`config.mk`:
```
export PLATFORM = asap7
export DESIGN_NAME = control_sequencer
export DESIGN_NICKNAME = d
export VERILOG_FILES = /design/src/rtl/control_sequencer.sv
export SDC_FILE = /design/constraint.sdc
export NUM_CORES = 1
export LEC_CHECK = 0
export BUFFER_PORTS_ARGS = -buffer_cell BUFx2_ASAP7_75t_R
export CAP_MARGIN = 30
export CORE_MARGIN = 1
export CORE_UTILIZATION = 37
export CORNER = BC
export DETAILED_ROUTE_END_ITERATION = 10
export MAX_ROUTING_LAYER = M5
export PLACE_DENSITY = 0.82
export SYNTH_ARGS = -nofsm -noshare
export SYNTH_HDL_FRONTEND = slang
export SYNTH_SLANG_ARGS = --single-unit
```
`constraint.sdc`:
```
# times in ps, capacitances in fF
create_clock -name clk -period 250 [get_ports clk]
set_input_delay 50 -clock clk [delete_from_list [all_inputs] [get_ports clk]]
set_output_delay 50 -clock clk [all_outputs]
set_load 0.5 [all_outputs]
```
`src/rtl/control_sequencer.sv`:
```
// Hardwired fetch/execute control unit for the datapath: Moore outputs decoded from the T-state and ir.
// Optional MEM_WAIT_EN adds a mem_ready input that stretches the memory-access states.
module control_sequencer #(
    parameter logic [4:0] INC_PC_CODE = 5'd14,
    parameter logic [4:0] ADD_CODE    = 5'd3
) (
    input  logic        clk,
    input  logic        clr,
`ifdef MEM_WAIT_EN
    input  logic        mem_ready,
`endif
    input  logic [31:0] ir,
    output logic [31:0] enable,
    output logic [31:0] busSelect,
    output logic        MD_Read,
    output logic        Gra,
    output logic        Grb,
    output logic        Grc,
    output logic        Rin,
    output logic        Rout,
    output logic        BAout,
    output logic        ReadRAM,
    output logic        WriteRAM,
    output logic [4:0]  Control_Signals,
    output logic        run,
    output logic [3:0]  o_dbg_state
);

    typedef enum logic [3:0] {
        S_RST, S_T0, S_T1, S_T2, S_T3, S_T4, S_T5, S_T6, S_T7, S_HALT
    } state_t;

    state_t     r_state;
    state_t     w_next;
    logic [4:0] w_op;
    logic       w_mem_ready;
    logic       w_is_rtype, w_is_imm, w_is_ldi, w_is_ld, w_is_st, w_is_jr, w_is_halt;
    logic       w_is_addr, w_is_mem;
    logic [4:0] w_imm_code;

`ifdef MEM_WAIT_EN
    assign w_mem_ready = mem_ready;
`else
    assign w_mem_ready = 1'b1;
`endif

    assign w_op       = ir[31:27];
    assign w_is_rtype = (w_op >= 5'd3) && (w_op <= 5'd11);
    assign w_is_imm   = (w_op >= 5'd12) && (w_op <= 5'd14);
    assign w_is_ld    = (w_op == 5'd0);
    assign w_is_ldi   = (w_op == 5'd1);
    assign w_is_st    = (w_op == 5'd2);
    assign w_is_jr    = (w_op == 5'd20);
    assign w_is_halt  = (w_op == 5'd27);
    assign w_is_mem   = w_is_ld | w_is_st;
    assign w_is_addr  = w_is_ld | w_is_ldi | w_is_st;

    always_comb begin
        case (w_op)
            5'd13:   w_imm_code = 5'd5;
            5'd14:   w_imm_code = 5'd6;
            default: w_imm_code = ADD_CODE;
        endcase
    end

    always_ff @(posedge clk or negedge clr) begin
        if (!clr) r_state <= S_RST;
        else      r_state <= w_next;
    end

    always_comb begin
        w_next          = r_state;
        enable          = '0;
        busSelect       = '0;
        MD_Read         = 1'b0;
        Gra             = 1'b0;
        Grb             = 1'b0;
        Grc             = 1'b0;
        Rin             = 1'b0;
        Rout            = 1'b0;
        BAout           = 1'b0;
        ReadRAM         = 1'b0;
        WriteRAM        = 1'b0;
        Control_Signals = '0;
        run             = 1'b0;
        case (r_state)
            S_RST: w_next = S_T0;
            S_T0: begin
                run = 1'b1; busSelect[20] = 1'b1; enable[25] = 1'b1; enable[18] = 1'b1;
                Control_Signals = INC_PC_CODE;
                w_next = S_T1;
            end
            S_T1: begin
                run = 1'b1; busSelect[19] = 1'b1; enable[20] = 1'b1; enable[21] = 1'b1;
                MD_Read = 1'b1; ReadRAM = 1'b1;
                if (w_mem_ready) w_next = S_T2;
            end
            S_T2: begin
                run = 1'b1; busSelect[21] = 1'b1; enable[24] = 1'b1;
                w_next = S_T3;
            end
            S_T3: begin
                run = 1'b1;
                if (w_is_rtype || w_is_imm) begin
                    Grb = 1'b1; Rout = 1'b1; enable[16] = 1'b1; w_next = S_T4;
                end else if (w_is_addr) begin
                    Grb = 1'b1; BAout = 1'b1; enable[16] = 1'b1; w_next = S_T4;
                end else if (w_is_jr) begin
                    Gra = 1'b1; Rout = 1'b1; enable[20] = 1'b1; w_next = S_T0;
                end else if (w_is_halt) begin
                    w_next = S_HALT;
                end else begin
                    w_next = S_T0;
                end
            end
            S_T4: begin
                run = 1'b1; enable[18] = 1'b1; w_next = S_T5;
                if (w_is_rtype) begin
                    Grc = 1'b1; Rout = 1'b1; Control_Signals = w_op;
                end else if (w_is_imm) begin
                    busSelect[23] = 1'b1; Control_Signals = w_imm_code;
                end else begin
                    busSelect[23] = 1'b1; Control_Signals = ADD_CODE;
                end
            end
            S_T5: begin
                run = 1'b1; busSelect[19] = 1'b1;
                if (w_is_mem) begin
                    enable[25] = 1'b1; w_next = S_T6;
                end else begin
                    Gra = 1'b1; Rin = 1'b1; w_next = S_T0;
                end
            end
            S_T6: begin
                run = 1'b1; enable[21] = 1'b1;
                if (w_is_st) begin
                    Gra = 1'b1; Rout = 1'b1; w_next = S_T7;
                end else begin
                    MD_Read = 1'b1; ReadRAM = 1'b1;
                    if (w_mem_ready) w_next = S_T7;
                end
            end
            S_T7: begin
                run = 1'b1;
                if (w_is_st) begin
                    WriteRAM = 1'b1;
                    if (w_mem_ready) w_next = S_T0;
                end else begin
                    busSelect[21] = 1'b1; Gra = 1'b1; Rin = 1'b1; w_next = S_T0;
                end
            end
            S_HALT: w_next = S_HALT;
            default: w_next = S_RST;
        endcase
        // The general-register bus driver is on whenever select-encode places a register on the bus.
        busSelect[0] = Rout | BAout;
    end

    assign o_dbg_state = r_state;

endmodule

```
After elaboration in Yosys (flattened, before gate mapping)
Index checks and enable logic that the tools add are counted.
Storage, ports and cells
  output and inout port bits: 83
  register bits after elaboration: 4
Operators by class
  bitwise gates (word level): 4
  magnitude comparators: 4
  equality and inequality tests: 15
  multiplexer cells: 41
  reductions and logical operators: 10
Operators by type and width (number)
  4-bit one-hot mux with 9 select lines: 1
  1-bit 2-to-1 mux: 24
  4-bit by 3-bit == test with 1-bit output (second input constant): 4
  4-bit 2-to-1 mux: 4
  5-bit by 4-bit == test with 1-bit output (second input constant): 2
  5-bit == test (second input constant): 2
  5-bit by 4-bit <= comparator with 1-bit output (second input constant): 2
  5-bit 2-to-1 mux: 2
  1-bit one-hot mux with 2 select lines: 5
  5-bit one-hot mux with 2 select lines: 1
  4-bit by 2-bit == test with 1-bit output (second input constant): 2
  4-bit == test (second input constant): 2
  2-bit OR reduction: 4
  8-bit OR reduction: 1
  3-bit one-hot mux with 2 select lines: 1
  5-bit by 1-bit == test with 1-bit output (second input constant): 1
  5-bit by 2-bit == test with 1-bit output (second input constant): 1
  5-bit by 2-bit greater-or-equal comparator with 1-bit output (second input constant): 1
  5-bit by 4-bit greater-or-equal comparator with 1-bit output (second input constant): 1
  5-bit logical NOT: 1
  4-bit by 1-bit == test with 1-bit output (second input constant): 1
  4-bit logical NOT: 1
  1-bit OR: 4
  1-bit one-hot mux with 4 select lines: 1
  other kinds (4): 5

Logic depth before layout (Yosys ltp)
Gate-level depths: netlist of the first run.
  depth in word-level cells: 7
  mapped depth: 6

Worst setup path after synthesis of the first run
No wires, ideal clock.
  path kind: in2out
  start point: input port ir[30]
  end point: output port Gra
  path buffers: 2
  arrival: 178.7 ps
  cell stages on the path: 6
  slack: 21.3 ps
  cells stage by stage: BUFx4f > OR4x2 > OR2x2 > AO32x1 > BUFx6f > OR2x6
On the way
  cells in the longest elaborated chain, start to end: 6
  elaborated cells between the ends (all ways): 21
  those cells by class: 4 x order compare; 3 x eq/ne; 7 x mux; 3 x bitwise; 4 x reduce/logical
RTL lines
  start: declaration: RTL line 12  | input logic [31:0] ir,
  5-bit by 1-bit == test with 1-bit output or 5-bit logical NOT (tied branches): RTL line 51, 50
  1-bit OR (2 in series): RTL line 56  | assign w_is_addr = w_is_ld | w_is_ldi | w_is_st;
  1-bit 2-to-1 mux: RTL line 106  | end else if (w_is_addr) begin
  1-bit 2-to-1 mux: RTL line 104  | if (w_is_rtype || w_is_imm) begin
  1-bit one-hot mux with 4 select lines *: RTL line 86  | case (r_state)
  end: declaration: RTL line 16  | output logic Gra,
Every way passes the cells marked *; elsewhere a longest branch is shown, timed or not.

Worst setup path after layout of the first run
  start point: register r_state[2], in the netlist o_dbg_state[2]
  end point: output port Rout
On the way
  cells in the longest elaborated chain, start to end: 2
  elaborated cells between the ends (all ways): 4
  those cells by class: 3 x eq/ne; 1 x mux
RTL lines
  start: declaration: RTL line 33  | state_t r_state;
  start signal: assignment: RTL line 68  | else r_state <= w_next;
  4-bit by 3-bit == test with 1-bit output: RTL line 86
  1-bit one-hot mux with 3 select lines *: RTL line 86
  end: declaration: RTL line 20  | output logic Rout,
Marks and branches as above.

==> results of run 1 <==
==> worst max-delay path, cell delays in order, from the launching register on <==
cell and delay [ps]:
DFFASRHQNx1 51, INVx2 17, AND4x1 37, OA211x2 29, AO211x2 21, BUFx2 12
==> final timing paths <==
path	start	end	slack, ps
setup / recovery	o_dbg_state[2]	Rout	7
hold / removal	clr	o_dbg_state[1]	20
setup reg to reg	o_dbg_state[2]	o_dbg_state[3]	85
hold reg to reg	o_dbg_state[0]	o_dbg_state[3]	63
max in group asynchronous	clr	o_dbg_state[0]	220
min in group clk	o_dbg_state[0]	o_dbg_state[3]	63
==> cells by family (layout without fill, tap and decap cells) <==
group,count (synthesis),count (layout)
xor gates and xnor gates,2,2
AOI/OAI and AO/OA,26,26
DFF,4,4
other,2,58
buffers and inverters,78,59
and+or+nand+nor,36,36
==> power breakdown <==
group,internal [W],switching [W],total (W)
clock network,0.0000157,0.00000864,0.0000244
registers,0.0000377,0.0000129,0.0000506
logic,0.000164,0.000124,0.000289
total,0.000218,0.000146,0.000364
==> per-stage QoR <==
step / hold WS, ps / worst slack [ps] / cells / power, W / area (um2)
global route: 19.3 / 0.625 / 229 / 0.000381 / 16.2
finish: 19.6 / 6.73 / 229 / 0.000364 / 16.2
global placement: 47.0 / 23.2 / 224 / 0.000326 / 15.7
detailed placement: 47.4 / 22.5 / 224 / 0.000328 / 15.7
CTS: 19.6 / 3.17 / 227 / 0.000354 / 16.0
floorplan: 33.1 / 21.3 / 204 / 0.000263 / 16.3
==> final cells by class <==
type / instances / area, um2
Fill cell: 247 / 20.1
Multi-Input combinational cell: 64 / 6.59
Timing Repair Buffer: 46 / 3.57
Tie cell: 58 / 2.54
Sequential cell: 4 / 1.52
Tap cell: 44 / 1.28
Inverter: 10 / 0.467
Clock buffer: 3 / 0.219
==> what timing repair did <==
action	4_1_cts	5_1_grt
hold buffers	0	0
resized for setup	0	0
hold endpoints to repair	0	0
setup endpoints to repair	0	2
setup buffers	0	2
==> metal layers <==
layer	vias to the layer above	GRT usage, %	wire length, um
M2	540	12.6	128
M1	450	-	-
M5	0	2.42	18
M7	-	-	0
M6	0	-	0
M4	39	2.00	36
M3	118	11.0	137
==> synthesized netlist by cell type <==
cell         count
AND2x2           2
AND3x1          10
AND4x1           5
AND4x2           2
AND5x1           1
AO211x2          1
AO21x1          12
AO22x1           1
AO32x1           3
AOI211x1         1
BUFx2           63
BUFx3            1
BUFx4f           1
BUFx6f           3
DFFASRHQNx1      4
INVx1            8
INVx2            2
NAND2x1          3
NOR2x1           7
OA211x2          1
OA21x2           5
OAI21x1          2
OR2x2            1
OR2x6            1
OR3x1            1
OR4x1            1
OR4x2            2
TIEHIx1          1
TIELOx1          1
XNOR2x2          2
==> flow_summary.toml, run 1 <==
[place]
dp_hpwl_um = 277
port_buffers = 35
gp_congestion = 0.564

[setup_path]
worstSetupStartpointType = "flop"
crit_type = "reg2out"
critPathArrivalTime_ps = 193
required_ps = 200
end_kind = "output port"
r2r_cells = 4
critical_path.max_fanout = 7

[synth]
synth_compound_area_share_pct = 20.1
synth_comb_area_leader = "buffers and inverters"
synth-simple-area-share_pct = 25.0
ys_seq_elements = 4
syn_inst = 148
yosys-top-cells-area = "BUFx2 33%, DFFASRHQNx1 11%, AO21x1 7.6%, AND3x1 6.3%, NOR2x1 4.4%"
synth_warnings = 1
synth_fa_ha_area_share_pct = 0
synth_xor_area_share_pct = 2.31
seq_area_frac_synth_pct = 10.9
synth_top_area_cell = "BUFx2"
syn_area_um2 = 13.9
synth.distinct_cells = 30
yosys.area.top_type_share_pct = 33.1
avgSynthCellArea_um2 = 0.0939

[timing]
final-hold-violation-count = 0
setup_viol = 0
drv_slew = 0
rsz0062_at_grt = "false"
fin_crit_ps = 243
clock_skew_ps = 0.705
max_freq_ghz = 4.11
maxSlewHeadroom_pct = 82.8
setup_tns_ps = 0
worstMarginPinSlew_ps = 55.1
post-route-period-util_pct = 97.3

[layout]
utilization_pct = 44.7
layout_common_cells = "54 x TIELOx1, 38 x BUFx2, 12 x AO21x1, 10 x AND3x1, 10 x BUFx3"
diodes = 0
syn2layout_area_growth_pct = 16.5
final_common_cell = "TIELOx1"
largest_register_ff_count = 4
num-nets-final = 221
drive_gt1_share_pct = 36.8

[clock_tree]
cts.clk_slew.worst_paths_ps = 7
cts_buffers = 3
cts_sinks = 4
htreeDepth = 1
insertion_delay_ps = 25
cts_root_buf = "BUFx2"
cts_buffer_depth = 2
cts_tree = "done"

[global_routing]
grt_pass1_vias = 1157
gr-usage-all-layers_pct = 7.47
grt_pass1_wl_um = 495
grt-ovfl-total = 0
grt_max_degree = 12

[pwr]
ir_drop_v = 0.00490
p_per_area_nw_per_um2 = 22500
leakagePower_nw = 8.51

[drt]
via_count = 1147
firstDrtPassIters = 3
vias_per_cell = 5.01
drtIter0Drc = 36
postRouteWirelength_um = 320
wire_per_inst_um = 1.40
ant_nets = 0
drc = 0

[floorplanning]
initial_core_util_pct = 38.3
rows = 22
die_h_um = 8.13
die_w_um = 8.13
die_area_um2 = 66.1
io_pins = 117
core_um2 = 36.2

[hold_path]
min_path_type = "in2async"

[run]
max_cap_viol_count = 0

[outcome]
status = "completed"
Power figures use the tool's default switching activity.
==> run 2, diff against run 1 <==
--- a/config.mk
+++ b/config.mk
@@ -8,11 +8,12 @@
 export BUFFER_PORTS_ARGS = -buffer_cell BUFx2_ASAP7_75t_R
 export CAP_MARGIN = 30
 export CORE_MARGIN = 1
-export CORE_UTILIZATION = 37
+export CORE_UTILIZATION = 38
 export CORNER = BC
+export CTS_BUF_LIST = BUFx8_ASAP7_75t_R
 export DETAILED_ROUTE_END_ITERATION = 10
 export MAX_ROUTING_LAYER = M5
-export PLACE_DENSITY = 0.82
+export PLACE_DENSITY = 0.84
 export SYNTH_ARGS = -nofsm -noshare
 export SYNTH_HDL_FRONTEND = slang
 export SYNTH_SLANG_ARGS = --single-unit
==> flow_summary.toml, run 2 (synthesis gave the netlist of run 1 again) <==
[floorplanning]
initial_core_util_pct = 39.0
die_area_um2 = 64.7
die_w_um = 8.05
core_um2 = 35.6
io_pins = 117
die_h_um = 8.05
rows = 22

[place]
port_buffers = 35
dp_hpwl_um = 271
gp_congestion = 0.564

[global_routing]
grt-ovfl-total = 0
grt_max_degree = 9
gr-usage-all-layers_pct = 8.34
grt_pass1_wl_um = 523
grt_pass1_vias = 1231

[drt]
firstDrtPassIters = 2
drtIter0Drc = 42
wire_per_inst_um = 1.39
postRouteWirelength_um = 328
vias_per_cell = 5.15
via_count = 1215
ant_nets = 0
drc = 0

[layout]
largest_register_ff_count = 4
utilization_pct = 47.9
final_common_cell = "TIELOx1"
fillerInstances = 242
num-nets-final = 228
diodes = 0
drive_gt1_share_pct = 39.6
layout_common_cells = "54 x TIELOx1, 35 x BUFx2, 18 x BUFx3, 12 x AO21x1, 10 x AND3x1"
syn2layout_area_growth_pct = 22.8

[pwr]
leakagePower_nw = 9.51
pwr-share-seq_pct = 11.0
p_per_area_nw_per_um2 = 25000
totalPowerFinal_w = 0.000427
power_frac_clock_pct = 15.3
p_sw_w = 0.000154
swShare_pct = 36.0
p_int_w = 0.000273
ir_drop_v = 0.00458
pwr-share-comb_pct = 73.7

[timing]
setup_viol = 0
setup_tns_ps = 0
post-route-period-util_pct = 97.8
clock_skew_ps = 0.495
rsz0062_at_grt = "false"
final-hold-violation-count = 0
fin_crit_ps = 245
maxSlewHeadroom_pct = 89.4
max_freq_ghz = 4.09
worstMarginPinSlew_ps = 33.9
drv_slew = 0

[setup_path]
required_ps = 200
end_kind = "output port"
crit_type = "reg2out"
critical_path.max_fanout = 4
worstSetupStartpointType = "flop"
critPathArrivalTime_ps = 195

[clock_tree]
cts.clk_slew.worst_paths_ps = 7
cts_tree = "done"
cts_sinks = 4
insertion_delay_ps = 31
cts_buffer_depth = 2
htreeDepth = 1
cts_root_buf = "BUFx8"
cts_buffers = 3

[outcome]
status = "completed"

[hold_path]
min_path_type = "in2async"

[run]
max_cap_viol_count = 0
run 2: cell count changes in the layout (fill, tap and decap cells not counted):
cell    previous run  this run
BUFx3             10        18
BUFx2             38        35
BUFx8              0         3
AND4x1             5         4
AND4x2             2         3
BUFx6f             1         0
run 2: timing repair:
action | 4_1_cts | 5_1_grt
setup endpoints to repair | 2 | 2
resized for setup | 0 | 1
setup buffers | 9 | 1
hold buffers | 0 | 0
run 2: worst paths after layout:
| path | startpoint | endpoint | slack (ps) | cells after the start |
|---|---|---|---|---|
| min reg2reg | o_dbg_state[0] | o_dbg_state[3] | 61 | 2 |
| max in group asynchronous | clr | o_dbg_state[2] | 227 | 1 |
| min in group clk | ir[30] | o_dbg_state[1] | 54 | 4 |
| min | clr | o_dbg_state[3] | 14 | 1 |
| max | o_dbg_state[2] | Rout | 5 | 6 |
| max reg2reg | o_dbg_state[2] | o_dbg_state[3] | 91 | 4 |
run 2: per-layer routing:
| layer | vias to the layer above | GRT usage, % | routed length [um] |
|---|---|---|---|
| M6 | 0 | - | 0 |
| M5 | 0 | 3.50 | 26 |
| M4 | 44 | 1.89 | 37 |
| M3 | 130 | 12.2 | 142 |
| M7 | - | - | 0 |
| M2 | 577 | 13.7 | 121 |
| M1 | 464 | - | - |
run 2: layout make-up:
type                       instances  area (um2)  share of cell area [%]
timing repair buffer              53        4.13                    24.2
sequential                         4        1.52                    8.89
tie                               58        2.54                    14.9
tap                               44        1.28                    7.52
multi-input combinational         64        6.60                    38.7
clock buffer                       3       0.525                    3.08
inverter                          10       0.467                    2.74
run 2: through the flow:
stage                     setup WS [ps]  cells  hold WS, ps  instance area, um2
after floorplan                    21.3    204         33.1                16.3
after detailed placement           16.8    223         47.4                15.6
final                              5.43    236         13.6                17.1
after global routing              0.706    236         13.7                17.1
after global placement             17.6    223         47.0                15.6
after CTS                          1.62    235         13.6                17.0
run 2: power groups by stage:
stage | Clock, W | Combinational [W] | Sequential, W
2_1_floorplan | 0 | 0.000216 | 0.0000462
3_3_place_gp | 0 | 0.000260 | 0.0000633
3_5_place_dp | 0 | 0.000261 | 0.0000634
4_1_cts | 0.0000659 | 0.000311 | 0.0000469
5_1_grt | 0.0000683 | 0.000330 | 0.0000475
6_report | 0.0000654 | 0.000314 | 0.0000469
run 2: critical path, cell delays in order, from the launching register on:
cell and delay (ps):
DFFASRHQNx1 50, BUFx3 19, NOR2x1 11, AND3x1 23, AO32x1 28, AO211x2 20
BUFx2 12
==> run 3, diff against run 2 <==
--- a/config.mk
+++ b/config.mk
@@ -5,10 +5,11 @@
 export SDC_FILE = /design/constraint.sdc
 export NUM_CORES = 1
 export LEC_CHECK = 0
+export ABC_AREA = 1
 export BUFFER_PORTS_ARGS = -buffer_cell BUFx2_ASAP7_75t_R
 export CAP_MARGIN = 30
 export CORE_MARGIN = 1
-export CORE_UTILIZATION = 38
+export CORE_UTILIZATION = 39
 export CORNER = BC
 export CTS_BUF_LIST = BUFx8_ASAP7_75t_R
 export DETAILED_ROUTE_END_ITERATION = 10
==> flow_summary.toml, run 3 <==
[synth]
synth.distinct_cells = 29
synth_top_area_cell = "BUFx2"
ys_seq_elements = 4
seq_area_frac_synth_pct = 10.3
synthArstFlopShare_pct = 100
synth-main-ff-cell = "DFFASRHQNx1"
yosys-top-cells-area = "BUFx2 28%, DFFASRHQNx1 10%, NAND2x1 7.2%, AO21x1 6.6%, NOR2x1 6.0%"
synth_commonest_cells = "56 x BUFx2, 12 x NAND2x1, 11 x AO21x1"
syn_inst = 155
avgSynthCellArea_um2 = 0.0946
syn_area_um2 = 14.7
synth_warnings = 1
yosysMostFrequentCell = "BUFx2"
yosys.area.top_type_share_pct = 27.8

[run]
max_cap_viol_count = 0

[setup_path]
required_ps = 200
path_cells = "BUFx6f, NAND2x2, NOR2x2, NAND2x1, NAND2x1, NOR2x2, NAND3x1, BUFx2"
cp_slowest_cell = "DFFASRHQNx1"
r2r_cells = 5
crit_type = "reg2out"
worstSetupStartpointType = "flop"
critPathArrivalTime_ps = 190
critPathBufInv = 2
end_kind = "output port"
cp_top_family = "simple AND/OR/NAND/NOR gates"
slowest_delay_ps = 52
critical_path.max_fanout = 5
path_depth = 8

[pwr]
p_int_w = 0.000244
power_frac_clock_pct = 15.8
p_per_area_nw_per_um2 = 23600
swShare_pct = 40.1
p_sw_w = 0.000163
ir_drop_v = 0.00542
pwr-share-seq_pct = 12.5
leakagePower_nw = 9.41
pwr-share-comb_pct = 71.8

[clock_tree]
insertion_delay_ps = 30
htreeDepth = 1
cts_root_buf = "BUFx8"
cts_hold_buffers = 0
cts_setup_buffers = 1
cts_buffer_depth = 2
cts_resized = 0
cts_sinks = 4
cts_buffers = 3
cts.clk_slew.worst_paths_ps = 6
cts_tree = "done"

[timing]
setup_tns_ps = 0
maxSlewHeadroom_pct = 87.1
rsz0062_at_grt = "false"
clock_skew_ps = 0.303
setup_viol = 0
drv_slew = 0
final-hold-violation-count = 0
post-route-period-util_pct = 96.0
worstMarginPinSlew_ps = 41.3
fin_crit_ps = 240
max_freq_ghz = 4.17

[layout]
fin_area_um2 = 17.2
final_common_cell = "TIELOx1"
syn2layout_area_growth_pct = 17.4
drive_gt1_share_pct = 37.0
regArea_um2 = 1.52
largest_register_ff_count = 4
num-nets-final = 228
fillerInstances = 220
diodes = 0
multiInputGateArea_um2 = 7.23
layout_common_cells = "54 x TIELOx1, 35 x BUFx2, 12 x NAND2x1, 11 x AO21x1"

[global_routing]
grt_max_degree = 9
grt-ovfl-total = 0
gr-usage-all-layers_pct = 6.77
grt_pass1_wl_um = 448
grt_pass1_vias = 1116

[floorplanning]
io_pins = 117
die_h_um = 8.13
core_um2 = 36.2
die_w_um = 8.13
initial_core_util_pct = 40.5
die_area_um2 = 66.1
rows = 22

[drt]
firstDrtPassIters = 2
vias_per_cell = 4.60
via_count = 1085
postRouteWirelength_um = 290
drtIter0Drc = 4
ant_nets = 0
drc = 0
wire_per_inst_um = 1.23

[place]
port_buffers = 35
gp_congestion = 0.523
dp_hpwl_um = 267
place_area_um2 = 16.2

[outcome]
status = "completed"

[hold_path]
min_path_type = "in2async"
## run 3: cell count changes after synthesis, moves of 3 or more
cell	previous run	this run
BUFx2	63	56
NOR2x1	7	10
AOI21x1	0	3
AND3x1	10	4
OA21x2	5	0
INVx3	0	3
AO32x1	3	0
NOR2x2	0	6
NAND2x1	3	12
AND4x1	5	0
AND2x2	2	5
NAND2x2	0	3
## run 3: stage by stage
stage	setup slack [ps]	util (%)	total power, W	hold slack [ps]	instances
6_report	10.0	47.5	0.000407	13.9	236
5_1_grt	4.84	47.5	0.000424	14.6	236
4_1_cts	2.76	46.6	0.000395	13.9	233
3_5_place_dp	24.0	44.8	0.000322	47.1	229
3_3_place_gp	25.5	44.8	0.000319	46.8	229
2_1_floorplan	55.7	-	0.000266	33.1	211
## run 3: cells by family (layout without fill, tap and decap cells)
family,count (synthesis),after routing,share of synthesized area (%)
flip-flops,4,4,10.3
AND/OR/NAND/NOR,49,49,34.8
buffers and inverters,80,61,39.8
AO/OA/AOI/OAI,20,20,14.5
other,2,58,0.596
## run 3: layout make-up
type / count / share of cell area [%]
Sequential cell: 4 / 8.81
Inverter: 18 / 5.93
Multi-Input combinational cell: 69 / 42.0
Tap cell: 44 / 7.45
Timing Repair Buffer: 40 / 18.0
Tie cell: 58 / 14.7
Clock buffer: 3 / 3.05
## run 3: per-layer routing
layer  track usage [%]  wire [um]
M2                10.7        107
M3                9.40        118
M4                2.18         34
M5                3.41         29
M6                   -          0
M7                   -          0
## run 3: worst paths after layout
kind / startpoint / to / slack [ps]
setup / recovery: o_dbg_state[1] / busSelect[0] / 10
hold / removal: clr / o_dbg_state[1] / 14
setup reg to reg: o_dbg_state[1] / o_dbg_state[1] / 97
hold reg to reg: o_dbg_state[0] / o_dbg_state[0] / 50
max in group asynchronous: clr / o_dbg_state[2] / 227
min in group clk: o_dbg_state[0] / o_dbg_state[0] / 50
## run 3: power groups by stage
stage                     registers (W)  clock network (W)  logic, W
after floorplan               0.0000502                  0  0.000216
after global placement        0.0000615                  0  0.000258
after detailed placement      0.0000616                  0  0.000260
after CTS                     0.0000590          0.0000647  0.000271
after global routing          0.0000510          0.0000658  0.000308
final                         0.0000508          0.0000642  0.000292
